**config.mk**
```make
export PLATFORM = ihp-sg13g2
export DESIGN_NAME = screenchar_field_writer
export DESIGN_NICKNAME = d
export VERILOG_FILES = /design/src/rtl/screenchar_field_writer_pkg.sv /design/src/rtl/screenchar_field_writer_div10_step.sv /design/src/rtl/screenchar_field_writer.sv
export SDC_FILE = /design/constraint.sdc
export NUM_CORES = 1
export LEC_CHECK = 0
export ABC_AREA = 1
export BUFFER_PORTS_ARGS = -buffer_cell sg13g2_buf_2
export CAP_MARGIN = 25
export CORE_MARGIN = 20
export CORE_UTILIZATION = 51
export CTS_CLUSTER_SIZE = 6
export DETAILED_ROUTE_END_ITERATION = 16
export PLACE_DENSITY = 0.79
export SLEW_MARGIN = 20
export SYNTH_ARGS = -nofsm -noshare
export SYNTH_HDL_FRONTEND = slang
export SYNTH_SLANG_ARGS = --single-unit
```
**constraint.sdc**
```tcl
create_clock -name clock -period 7.9 [get_ports clock]
set_input_delay 1.58 -clock clock [delete_from_list [all_inputs] [get_ports clock]]
set_output_delay 1.58 -clock clock [all_outputs]
set_load 0.02 [all_outputs]
```
**src/rtl/screenchar_field_writer_pkg.sv**
```systemverilog
// Shared definitions for the screen character field writer: ASCII codes,
// the sweep FSM state encoding and a power-of-ten helper.
package screenchar_pkg;

    localparam logic [7:0] CH_ZERO  = 8'h30;
    localparam logic [7:0] CH_NINE  = 8'h39;
    localparam logic [7:0] CH_SPACE = 8'h20;

    typedef enum logic [2:0] {
        ST_LATCH = 3'd0,
        ST_DIGIT = 3'd1,
        ST_NEXT  = 3'd2,
        ST_LINE  = 3'd3,
        ST_DONE  = 3'd4
    } fsm_state_t;

    // 10^n as a 64-bit constant; n up to 9 keeps it well inside range.
    function automatic logic [63:0] pow10(input int n);
        logic [63:0] acc;
        acc = 64'd1;
        for (int i = 0; i < n; i++) begin
            acc = acc * 64'd10;
        end
        return acc;
    endfunction

endpackage

```
**src/rtl/screenchar_field_writer_div10_step.sv**
```systemverilog
// One decimal digit extraction step: quotient and remainder of v / 10.
// Purely combinational so it can be swapped for a multiply-shift variant.
module div10_step #(
    parameter int VAL_W = 32
) (
    input  logic [VAL_W-1:0] i_value,
    output logic [VAL_W-1:0] o_quot,
    output logic [3:0]       o_rem
);

    assign o_quot = i_value / VAL_W'(10);
    assign o_rem  = 4'(i_value - (o_quot * VAL_W'(10)));

endmodule

```
**src/rtl/screenchar_field_writer.sv**
```systemverilog
// Continuously renders NUM_FIELDS numbers as fixed-width decimal text into
// the screen character RAM, one character per clock, and optionally copies a
// full text line into a fixed RAM region at the end of a sweep.
module screenchar_field_writer
    import screenchar_pkg::*;
#(
    parameter int                NUM_FIELDS = 4,
    parameter int                DIGITS     = 4,
    parameter int                VAL_W      = 32,
    parameter int                ADDR_W     = 8,
    parameter int                LINE_CHARS = 32,
    parameter logic [ADDR_W-1:0] LINE_BASE  = 8'hC0,
    parameter int                LEAD_BLANK = 1
) (
    input  logic                         clock,
    input  logic                         resetn,
    input  logic [NUM_FIELDS*VAL_W-1:0]  field_values,
    input  logic [NUM_FIELDS*ADDR_W-1:0] field_base,
    input  logic [LINE_CHARS*8-1:0]      line_content,
    input  logic                         line_ready,
    output logic [7:0]                   wr_data,
    output logic [ADDR_W-1:0]            wr_addr,
    output logic                         wr_en,
    output logic                         busy,
    output logic                         sweep_done
);

    localparam int IW = (NUM_FIELDS > 1) ? $clog2(NUM_FIELDS) : 1;
    localparam int DW = (DIGITS > 1)     ? $clog2(DIGITS)     : 1;
    localparam int KW = (LINE_CHARS > 1) ? $clog2(LINE_CHARS) : 1;
    localparam logic [63:0] SAT_LIMIT = pow10(DIGITS);

    fsm_state_t              r_state;
    fsm_state_t              w_state_nxt;
    logic [IW-1:0]           r_idx;
    logic [DW-1:0]           r_d;
    logic [KW-1:0]           r_k;
    logic [VAL_W-1:0]        r_work;
    logic [ADDR_W-1:0]       r_base;
    logic                    r_sat;
    logic                    r_line_pending;
    logic                    r_line_again;
    logic [LINE_CHARS*8-1:0] r_line_snap;
    logic [7:0]              r_wr_data;
    logic [ADDR_W-1:0]       r_wr_addr;
    logic                    r_wr_en;
    logic                    r_sweep_done;

    logic [VAL_W-1:0]        w_cur_val;
    logic [ADDR_W-1:0]       w_cur_base;
    logic                    w_sat;
    logic [VAL_W-1:0]        w_quot;
    logic [3:0]              w_rem;
    logic                    w_last_field;
    logic                    w_last_digit;
    logic                    w_last_char;
    logic [7:0]              w_line_char;
    logic                    w_wr_en;
    logic [7:0]              w_wr_data;
    logic [ADDR_W-1:0]       w_wr_addr;

    assign w_cur_val    = field_values[r_idx*VAL_W +: VAL_W];
    assign w_cur_base   = field_base[r_idx*ADDR_W +: ADDR_W];
    assign w_sat        = (64'(w_cur_val) >= SAT_LIMIT);
    assign w_last_field = (r_idx == IW'(NUM_FIELDS - 1));
    assign w_last_digit = (r_d == DW'(DIGITS - 1));
    assign w_last_char  = (r_k == KW'(LINE_CHARS - 1));
    assign w_line_char  = r_line_snap[r_k*8 +: 8];

    div10_step #(
        .VAL_W (VAL_W)
    ) u_div10 (
        .i_value (r_work),
        .o_quot  (w_quot),
        .o_rem   (w_rem)
    );

    // Next-state selection and the character/address chosen for this cycle
    always_comb begin
        w_state_nxt = r_state;
        w_wr_en     = 1'b0;
        w_wr_data   = 8'h00;
        w_wr_addr   = {ADDR_W{1'b0}};
        case (r_state)
            ST_LATCH: begin
                w_state_nxt = ST_DIGIT;
            end
            ST_DIGIT: begin
                w_wr_en   = 1'b1;
                w_wr_addr = r_base + ADDR_W'(DIGITS - 1) - ADDR_W'(r_d);
                if (r_sat) begin
                    w_wr_data = CH_NINE;
                end else if ((r_d != {DW{1'b0}}) && (r_work == {VAL_W{1'b0}}) && (LEAD_BLANK != 0)) begin
                    w_wr_data = CH_SPACE;
                end else begin
                    w_wr_data = CH_ZERO + {4'h0, w_rem};
                end
                if (w_last_digit) begin
                    w_state_nxt = ST_NEXT;
                end else begin
                    w_state_nxt = ST_DIGIT;
                end
            end
            ST_NEXT: begin
                if (!w_last_field) begin
                    w_state_nxt = ST_LATCH;
                end else if (r_line_pending) begin
                    w_state_nxt = ST_LINE;
                end else begin
                    w_state_nxt = ST_DONE;
                end
            end
            ST_LINE: begin
                w_wr_en   = 1'b1;
                w_wr_addr = LINE_BASE + ADDR_W'(r_k);
                w_wr_data = w_line_char;
                if (w_last_char) begin
                    w_state_nxt = ST_DONE;
                end else begin
                    w_state_nxt = ST_LINE;
                end
            end
            ST_DONE: begin
                w_state_nxt = ST_LATCH;
            end
            default: begin
                w_state_nxt = ST_LATCH;
            end
        endcase
    end

    // FSM state register
    always_ff @(posedge clock) begin
        if (!resetn) begin
            r_state <= ST_LATCH;
        end else begin
            r_state <= w_state_nxt;
        end
    end

    // Field snapshot, digit counter and running quotient
    always_ff @(posedge clock) begin
        if (!resetn) begin
            r_idx  <= {IW{1'b0}};
            r_d    <= {DW{1'b0}};
            r_work <= {VAL_W{1'b0}};
            r_base <= {ADDR_W{1'b0}};
            r_sat  <= 1'b0;
        end else begin
            case (r_state)
                ST_LATCH: begin
                    r_work <= w_cur_val;
                    r_base <= w_cur_base;
                    r_sat  <= w_sat;
                    r_d    <= {DW{1'b0}};
                end
                ST_DIGIT: begin
                    r_work <= w_quot;
                    r_d    <= r_d + DW'(1);
                end
                ST_NEXT: begin
                    if (!w_last_field) begin
                        r_idx <= r_idx + IW'(1);
                    end
                end
                ST_DONE: begin
                    r_idx <= {IW{1'b0}};
                end
                default: begin
                end
            endcase
        end
    end

    // Line copy: freeze the whole line on entry so the copy is never torn
    always_ff @(posedge clock) begin
        if (!resetn) begin
            r_k         <= {KW{1'b0}};
            r_line_snap <= {(LINE_CHARS*8){1'b0}};
        end else begin
            case (r_state)
                ST_NEXT: begin
                    if (w_last_field && r_line_pending) begin
                        r_k         <= {KW{1'b0}};
                        r_line_snap <= line_content;
                    end
                end
                ST_LINE: begin
                    r_k <= r_k + KW'(1);
                end
                default: begin
                end
            endcase
        end
    end

    // Request tracking; a request seen while a copy runs is kept for the next sweep
    always_ff @(posedge clock) begin
        if (!resetn) begin
            r_line_pending <= 1'b0;
            r_line_again   <= 1'b0;
        end else if ((r_state == ST_LINE) && w_last_char) begin
            r_line_pending <= r_line_again | line_ready;
            r_line_again   <= 1'b0;
        end else begin
            r_line_pending <= r_line_pending | line_ready;
            r_line_again   <= r_line_again | (line_ready & (r_state == ST_LINE));
        end
    end

    // Registered RAM write port and sweep-complete pulse
    always_ff @(posedge clock) begin
        if (!resetn) begin
            r_wr_en      <= 1'b0;
            r_wr_data    <= 8'h00;
            r_wr_addr    <= {ADDR_W{1'b0}};
            r_sweep_done <= 1'b0;
        end else begin
            r_wr_en      <= w_wr_en;
            r_wr_data    <= w_wr_data;
            r_wr_addr    <= w_wr_addr;
            r_sweep_done <= (r_state == ST_DONE);
        end
    end

    assign wr_en      = r_wr_en;
    assign wr_data    = r_wr_data;
    assign wr_addr    = r_wr_addr;
    assign sweep_done = r_sweep_done;
    assign busy       = r_line_pending | (r_state == ST_LINE);

endmodule

```
# --- After elaboration in Yosys (flattened, before gate mapping) ---
# Cells that the tools add are included.
# W data, S select, Z words.
classes:
  mul: 1
  mux: 17
  shift: 3
  reduce_logical: 14
  div_mod_pow: 1
  eq_ne: 9
  magnitude_cmp: 1
  addsub: 8
  bitwise: 6
op_table:
  columns: ["op", "count"]
  rows:
  - ["$shiftx A256 B9 Y8", 1]
  - ["$shiftx A128 B8 Y32", 1]
  - ["$pmux W32 S2", 1]
  - ["$div A32 B4 Y32 const B", 1]
  - ["$ge A32 B14 Y1 const B", 1]
  - ["$logic_not A32 Y1", 1]
  - ["$mul A32 B3 Y3 const B", 1]
  - ["$pmux W8 S2", 2]
  - ["$shiftx A32 B6 Y8", 1]
  - ["$mux W7", 2]
  - ["$pmux W3 S4", 1]
  - ["$pmux W5 S2", 1]
  - ["$mux W3", 3]
  - ["$add A7 B6 Y8 const A", 1]
  - ["$add A8 B2 Y8 const B", 1]
  - ["$pmux W2 S2", 2]
  - ["$reduce_bool A2 Y1", 4]
  - ["$sub A8 B2 Y8", 1]
  - ["$add A6 B4 Y7 const A", 1]
  - ["$eq A3 B2 Y1 const B", 2]
  - ["$reduce_and A2 Y1", 3]
  - ["$add A5 B1 Y5 const B", 1]
  - ["$eq A5 B5 Y1 const B", 1]
  - ["$mux W5", 1]
  - ["14 further kinds", 25]
totals:
  reg_bits: 329
  output_inout_bits: 19

# --- Depth between registers and ports, before layout ---
# Gate-level depths: netlist of run 1.
depth:
  ltp_word: 7
  mapped_depth: 134
  mapped_depth_nobuf: 127

# --- Cells and area by module ---
# From an unflattened synthesis of run 1, not the netlist that was laid out.
unflattened:
  hier_cells: 2623
  area_unflattened_um2: 36807.8
by_module_without_submodules:
  columns: ["mod", "cells_per_inst", "instances", "area_each_um2"]
  rows:
  - ["screenchar_field_writer", 2209, 1, 33380.4]
  - ["div10_step", 414, 1, 3427.3]

# --- Least setup slack after synthesis of run 1 ---
# Ideal clock, no wire load.
synth_timing:
  kind: "reg-to-reg"
  start: "register r_work[31]"
  end: "register r_wr_data[3], in the netlist wr_data[3]"
  synth_period_minus_slack_ns: 8.354
  path_slack_ns: -0.454
  t_required_ns: 7.782
  stages_incl_launch_ff: 115
  t_arrival_ns: 8.237
  path_buffers: 16
  cell_sequence: "dfrbpq_1 > buf_16 > inv_2 > nand2_2 > nand3_1 > nand2_2 > nand2_2 > nand2_2 > nand3_1 > nand2_2 > nand2_2 > nand2_2 > nand3_1 > nand2_2 > nand2_2 > nand2_2 > and2_1 > buf_4 > [79 not listed] > buf_4 > nand2_2 > nand2_2 > nand2_2 > nand2_2 > nand2_1 > nand2_2 > nand2_1 > nand2_2 > nand3_1 > nand2_2 > nand2_2 > nand2_2 > nand2_1 > nand2_2 > nand2_2 > nand2_2 > nand2_2"
synth_via:
  elab_chain_cells: 7
  elab_cells_between_ends: 9
  classes_between: "add/sub: 2; mul: 1; div: 1; mux: 3; reduce/logical: 2"
synth_lines:
  columns: ["element", "line_no", "rtl"]
  rows:
  - ["start, declared", "screenchar_field_writer.sv:38", "logic [VAL_W-1:0] r_work;"]
  - ["start signal, assigned", "screenchar_field_writer.sv:146", "r_work <= {VAL_W{1'b0}};"]
  - ["start signal, assigned", "screenchar_field_writer.sv:152", "r_work <= w_cur_val;"]
  - ["start signal, assigned", "screenchar_field_writer.sv:158", "r_work <= w_quot;"]
  - ["$div A32 B4 Y32", "screenchar_field_writer_div10_step.sv:11", "assign o_quot = i_value / VAL_W'(10);"]
  - ["$mul A32 B3 Y3", "screenchar_field_writer_div10_step.sv:12", "assign o_rem = 4'(i_value - (o_quot * VAL_W'(10)));"]
  - ["$sub A4 B4 Y4", "screenchar_field_writer_div10_step.sv:12", null]
  - ["$add A6 B4 Y7", "screenchar_field_writer.sv:96", "w_wr_data = CH_ZERO + {4'h0, w_rem};"]
  - ["$mux W7 *", "screenchar_field_writer.sv:93", "end else if ((r_d != {DW{1'b0}}) && (r_work == {VAL_W{1'b0}}) && (LEAD_BLANK != 0)) begin"]
  - ["$mux W7 *", "screenchar_field_writer.sv:91", "if (r_sat) begin"]
  - ["$pmux W8 S2 *", "screenchar_field_writer.sv:84", "case (r_state)"]
  - ["end signal, assigned", "screenchar_field_writer.sv:220", "r_wr_data <= w_wr_data;"]
  - ["end, declared", "screenchar_field_writer.sv:44", "logic [7:0] r_wr_data;"]
# Every way passes the cells marked *; elsewhere a longest branch is shown, timed or not.
# A chain may end at the register's enable or synchronous reset.

# --- Worst setup path in the final report of run 1 ---
layout_timing:
  start: "register r_work[29]"
  end: "register r_wr_data[2], in the netlist wr_data[2]"
# The elaborated chain is that of the path after synthesis.

==> impl_metrics.env, run 1 <==
export IMPL_place_congestion=0.615
export IMPL_core_area_sq_mm=0.0671
export IMPL_synth_area_top_cells="dfrbpq_1 (46%), o21ai_1 (12%), a21oi_1 (11%)"
export IMPL_cp_max_fo=4
export IMPL_grt_overflow_total=0
export IMPL_crit_path_start_kind="flop"
export IMPL_crit_type="flop to flop"
export IMPL_clockBufferDepth=3
export IMPL_vias=21300
export IMPL_drtAntennaViolNets=0
export IMPL_cts_buffers=64
export IMPL_htreeDepth=3
export IMPL_cts_sinks=329
export IMPL_first_iter_violations=1426
export IMPL_routed_wl_metal4_mm=7.45
export IMPL_synthMuxAreaShare=0
export IMPL_die_area_sq_mm=0.0909
export IMPL_clkTransAtPathRegs_ns=0.03
export IMPL_endpoint="wr_data[2]"
export IMPL_port_buffers=437
export IMPL_nets=3997
export IMPL_synth_top_area_share=0.462
export IMPL_wl_metal3_mm=42.7
export IMPL_dr_pass1_iters=5
export IMPL_drive_gt1_frac=0.185
export IMPL_synth_comb_area_leader="compound AO/OA/AOI/OAI gates"
export IMPL_finClkSkew_ns=0.0108
export IMPL_maxSlewViolCount=0
export IMPL_crit_path_start="r_work[29]"
export IMPL_status="finished with violations"
export IMPL_fin_tns_setup_ns=-7.64
export IMPL_clock_fmax_mhz=108
export IMPL_start_util=0.520
export IMPL_grt_pass1_vias=20500
export IMPL_period_minus_slack_ns=9.27
export IMPL_hp_start="r_line_snap[75]"
export IMPL_cts_root_buf="buf_8"
export IMPL_violations="negative setup slack"
export IMPL_num_antenna_cells=0
export IMPL_final_setup_worst_slack_ns=-1.37
export IMPL_tritoncts="built"
export IMPL_antenna_found_initial=0
export IMPL_grt_first_pass_wirelength_mm=146
export IMPL_crit_top_cell="nand2_2"
export IMPL_ys_warn_count=1
export IMPL_synth_compound_area_frac=0.265
export IMPL_synth_xor_area_frac=0.00125
export IMPL_placedCellCount=3444
export IMPL_area_delta_synth_final_pct=30.2
export IMPL_maxSlewHeadroom=0.779
export IMPL_synthesis_area_sq_mm=0.0349
export IMPL_drcViolationCount=0
export IMPL_finalCritPeriodShare=1.17
export IMPL_setup_viol=8
export IMPL_postSynthAreaPerCell_sq_um=13.8
export IMPL_routed_wl_mm=100
export IMPL_die_h_microns=301
export IMPL_placed_area_sq_mm=0.0420
export IMPL_synthCells=2529
export IMPL_worstSetupEndpointType="flop"
export IMPL_drv_fanout=0
export IMPL_viasPerCell=5.94
export IMPL_finalHoldViolations=0
export IMPL_die_x_microns=301
export IMPL_crit_required_ns=8.11
export IMPL_hpwl_mm=81.7
export IMPL_cap_violations=0
export IMPL_design_area_sq_mm=0.0454
export IMPL_rr_startpoint="r_work[29]"
export IMPL_worst_ep_arrival_time_ns=9.47
export IMPL_slowest_delay_ns=0.19
export IMPL_n_tap_cell=0
export IMPL_pre_cts_slack_ns=-0.959
export IMPL_clock_latency_ns=0.34
export IMPL_ys_types=33
export IMPL_yosys_register_bits=329
export IMPL_worst_pin_slew_ns=0.553
export IMPL_wl_per_cell_microns=28.0
export IMPL_yosys_top_cells_count="o21ai_1 (454), a21oi_1 (420), inv_1 (370)"
export IMPL_instances_no_fill=3584
export IMPL_ys_seq_area_frac=0.462
export IMPL_ios=438
export IMPL_rsz0062_at_grt="yes"
export IMPL_r2r_slack_ns=-1.37
export IMPL_hold_path_class="flop to flop"
export IMPL_yosys_area_share_simple=0.154
export IMPL_grt_max_degree=9
export IMPL_ys_flop_type="dfrbpq_1"
export IMPL_crit_slowest_cell="dfrbpq_2"
export IMPL_drt_metal2_wl_mm=50.1
export IMPL_yosys_area_top_type="dfrbpq_1"
export IMPL_rows=68
export IMPL_yosysMostFrequentCell="o21ai_1"
export IMPL_grt_use_total=0.137
export IMPL_r2r_end="wr_data[2]"
export IMPL_ff2ff_path_depth=110
[placed cells by master (no fill, tap or decap), types with 19 or more instances in the layout]
master    netlist  layout
nand2_2        85     106
buf_2           9     446
a221oi_1       33      33
buf_16          1      56
tiehi           1     329
nor2_1         86      81
nand3_1       148     148
inv_1         370     369
dfrbpq_1      329     327
nand2b_1       28      28
nand2_1       168     147
buf_1         177     428
o21ai_1       454     454
a21oi_1       420     417
a22oi_1        70      70
nand4_1        19      19
[per-layer routing]
| layer | track usage | part of all wire | up-vias |
|---|---|---|---|
| Metal1 | - | - | 10500 |
| Metal3 | 0.214 | 0.43 | 1058 |
| Metal5 | 0.000798 | 0.0018 | - |
| Metal2 | 0.341 | 0.50 | 9688 |
| Metal4 | 0.00700 | 0.074 | 14 |
[sequential cells by signal (all words and copies together), names as in the netlist]
register / cells
r_base: 8
r_d: 2
r_idx: 2
r_k: 5
r_line_again: 1
r_line_pending: 1
r_line_snap: 256
r_sat: 1
r_state: 3
r_work: 32
sweep_done: 1
wr_addr: 8
wr_data: 8
wr_en: 1
[final cells by class]
class                           instances  area, sq um
Timing Repair Buffer                  872         7190
Sequential cell                       329        16100
Clock buffer                           71         2800
Clock inverter                          1         5.44
Tie cell                              329         2390
Multi-Input combinational cell       1598        14800
Inverter                              384         2120
Fill cell                            3381        21700
[metrics by stage]
step	util	hold WS, ns
floorplan	-	0.269
global placement	0.625	0.279
detailed placement	0.625	0.285
CTS	0.669	0.293
global route	0.676	0.303
finish	0.676	0.291
[worst min path at each step]
stage | to | slack, ns | depth (start not counted)
global route | r_line_snap[30] | 0.30 | 2
finish | r_line_snap[75] | 0.29 | 2
detailed placement | r_line_snap[230] | 0.28 | 2
global placement | r_line_snap[13] | 0.28 | 2
CTS | r_line_snap[206] | 0.29 | 2
floorplan | r_line_snap[117] | 0.27 | 2
[cells by family after synthesis]
| group | Yosys count |
|---|---|
| AND/OR/NAND/NOR | 612 |
| AO/OA/AOI/OAI | 983 |
| other | 1 |
| XOR/XNOR | 3 |
| buffers and inverters | 601 |
| flip-flops | 329 |
[critical path, delay by kind of cell, from the launching register on]
family / cells / cell delay (ns)
and+or+nand+nor: 97 / 7.78
buffers and inverters: 11 / 0.94
DFF: 1 / 0.19
AOI/OAI and AO/OA: 2 / 0.17
[repair_timing]
item | in CTS | in global routing
hold buffers | 0 | 0
resized for setup | 1 | 35
endpoints found under the setup margin | 7 | 10
pin swaps | 17 | 84
cloned | 0 | 0
setup buffers | 16 | 56
Power of run 1 is not shown: default switching activity piles up to over one toggle a cycle in this logic, so the estimate is an artifact.
==> inputs of run 2 (changes only) <==
--- a/config.mk
+++ b/config.mk
@@ -8,11 +8,13 @@
 export ABC_AREA = 1
 export BUFFER_PORTS_ARGS = -buffer_cell sg13g2_buf_2
 export CAP_MARGIN = 25
+export CELL_PAD_IN_SITES_DETAIL_PLACEMENT = 1
+export CELL_PAD_IN_SITES_GLOBAL_PLACEMENT = 1
 export CORE_MARGIN = 20
-export CORE_UTILIZATION = 51
+export CORE_UTILIZATION = 39
 export CTS_CLUSTER_SIZE = 6
 export DETAILED_ROUTE_END_ITERATION = 16
-export PLACE_DENSITY = 0.79
+export PLACE_DENSITY_LB_ADDON = 0.1
 export SLEW_MARGIN = 20
 export SYNTH_ARGS = -nofsm -noshare
 export SYNTH_HDL_FRONTEND = slang
==> run 2 against run 1 <==
The flow still finishes with violations (negative setup slack). Wire length is 12% higher. Cell area up 2.0%. Critical path depth is 4 lower. Critical path type unchanged.
==> impl_metrics.env, run 2 (synthesized netlist as in run 1, its figures left out) <==
export IMPL_status="finished with violations"
export IMPL_violations="negative setup slack"
export IMPL_finalHoldViolations=0
export IMPL_area_delta_synth_final_pct=32.8
export IMPL_routed_wl_metal4_mm=3.76
export IMPL_crit_slowest_cell="dfrbpq_2"
export IMPL_period_minus_slack_ns=9.68
export IMPL_cts_buffers=64
export IMPL_crit_path_start="r_work[29]"
export IMPL_antenna_found_initial=0
export IMPL_path_depth=106
export IMPL_clockBufferDepth=3
export IMPL_nets=4088
export IMPL_core_area_sq_mm=0.0880
export IMPL_crit_top_cell="nand2_2"
export IMPL_crit_type="flop to flop"
export IMPL_regMostFlops="r_line_snap"
export IMPL_grt_overflow_total=0
export IMPL_final_cell_mix="buf_1 (506), buf_2 (456), o21ai_1 (454)"
export IMPL_dr_pass1_iters=4
export IMPL_drt_metal2_wl_mm=58.7
export IMPL_setup_viol=9
export IMPL_routed_wl_mm=112
export IMPL_final_common_cell="buf_1"
export IMPL_maxSlewViolCount=0
export IMPL_finalCritPeriodShare=1.23
export IMPL_drv_fanout=0
export IMPL_worst_pin_slew_ns=0.761
export IMPL_die_h_microns=339
export IMPL_rr_startpoint="r_work[29]"
export IMPL_crit_buf_inv=16
export IMPL_drcViolationCount=0
export IMPL_grt_use_total=0.123
export IMPL_tritoncts="built"
export IMPL_viasPerCell=5.70
export IMPL_reg_top3="r_line_snap: 256 flops, r_work: 32 flops"
export IMPL_die_x_microns=339
export IMPL_slowest_delay_ns=0.19
export IMPL_crit_path_start_kind="flop"
export IMPL_first_iter_violations=1077
export IMPL_cp_max_fo=4
export IMPL_r2r_slack_ns=-1.78
export IMPL_drtAntennaViolNets=0
export IMPL_start_util=0.396
export IMPL_clock_fmax_mhz=103
export IMPL_endpoint="wr_data[3]"
export IMPL_die_area_sq_mm=0.115
export IMPL_vias=21000
export IMPL_finClkSkew_ns=0.0149
export IMPL_grt_first_pass_wirelength_mm=164
export IMPL_cap_violations=0
export IMPL_htreeDepth=3
export IMPL_place_congestion=0.609
export IMPL_cts_root_buf="buf_16"
export IMPL_rows=78
export IMPL_wl_metal3_mm=49.9
export IMPL_fillers=6456
export IMPL_port_buffers=437
export IMPL_clock_latency_ns=0.30
export IMPL_num_antenna_cells=0
export IMPL_cts_hold_buf=0
export IMPL_clkTransAtPathRegs_ns=0.02
export IMPL_hold_path_class="flop to flop"
export IMPL_grt_pass1_vias=22200
export IMPL_worstSetupEndpointType="flop"
export IMPL_ios=438
export IMPL_worst_ep_arrival_time_ns=9.86
export IMPL_cts_sinks=329
export IMPL_path_delay_family="simple AND/OR/NAND/NOR gates"
export IMPL_ff2ff_path_depth=106
export IMPL_drive_gt1_frac=0.185
export IMPL_largest_reg_flops=256
export IMPL_hpwl_mm=90.3
export IMPL_maxSlewHeadroom=0.697
export IMPL_grt_max_degree=9
export IMPL_fin_tns_setup_ns=-12.67
export IMPL_r2r_end="wr_data[3]"
export IMPL_wl_per_cell_microns=30.6
export IMPL_rsz0062_at_grt="yes"
export IMPL_n_tap_cell=0
export IMPL_final_setup_worst_slack_ns=-1.78
export IMPL_crit_required_ns=8.07
## run 2: layout make-up
cell class                 instances  area, sq um  share of cell area
sequential                       329        16100               0.348
clock buffer                      71         2990              0.0646
timing repair buffer             963         7890               0.170
tie                              329         2390              0.0516
inverter                         384         2120              0.0459
multi-input combinational       1598        14800               0.319
clock inverter                     1         5.44            0.000118
## run 2: worst min path at each step
| stage | startpoint | slack [ns] | end | cells after the start |
|---|---|---|---|---|
| floorplan | r_line_snap[117] | 0.27 | r_line_snap[117] | 2 |
| global placement | r_line_snap[159] | 0.28 | r_line_snap[159] | 2 |
| detailed placement | r_line_snap[30] | 0.28 | r_line_snap[30] | 2 |
| CTS | r_line_snap[30] | 0.29 | r_line_snap[30] | 2 |
| global route | r_line_snap[84] | 0.30 | r_line_snap[84] | 2 |
| finish | r_line_snap[234] | 0.29 | r_line_snap[234] | 2 |
## run 2: metal layers
metal | track usage | vias up | part of all wire
Metal5 | 0 | - | 0.00021
Metal4 | 0.00571 | 2 | 0.033
Metal3 | 0.200 | 420 | 0.44
Metal2 | 0.296 | 9811 | 0.52
Metal1 | - | 10700 | -
## run 2: timing repair
item | 4_1_cts | 5_1_grt
setup endpoints to repair | 8 | 11
pin swaps | 72 | 68
setup buffers | 110 | 42
gates resized for setup | 15 | 38
## run 2: worst reg2reg max path, delay by kind of cell, from the launching register on
kind | cells | stage delay, ns
DFF | 1 | 0.19
and+or+nand+nor | 89 | 7.64
AOI/OAI and AO/OA | 1 | 0.07
buffers and inverters | 16 | 1.61
## run 2: per-stage QoR
| step | worst slack (ns) | util | hold WS [ns] | instance area, sq um | instances |
|---|---|---|---|---|---|
| after floorplan | -0.331 | - | 0.269 | 37300 | 2857 |
| after global placement | -0.249 | 0.478 | 0.280 | 42100 | 3466 |
| after detailed placement | -1.55 | 0.478 | 0.285 | 42100 | 3466 |
| after CTS | -1.24 | 0.522 | 0.292 | 46000 | 3647 |
| after global routing | -2.66 | 0.526 | 0.305 | 46300 | 3675 |
| final | -1.78 | 0.526 | 0.289 | 46300 | 3675 |
Power of run 2 is left out for the same reason.
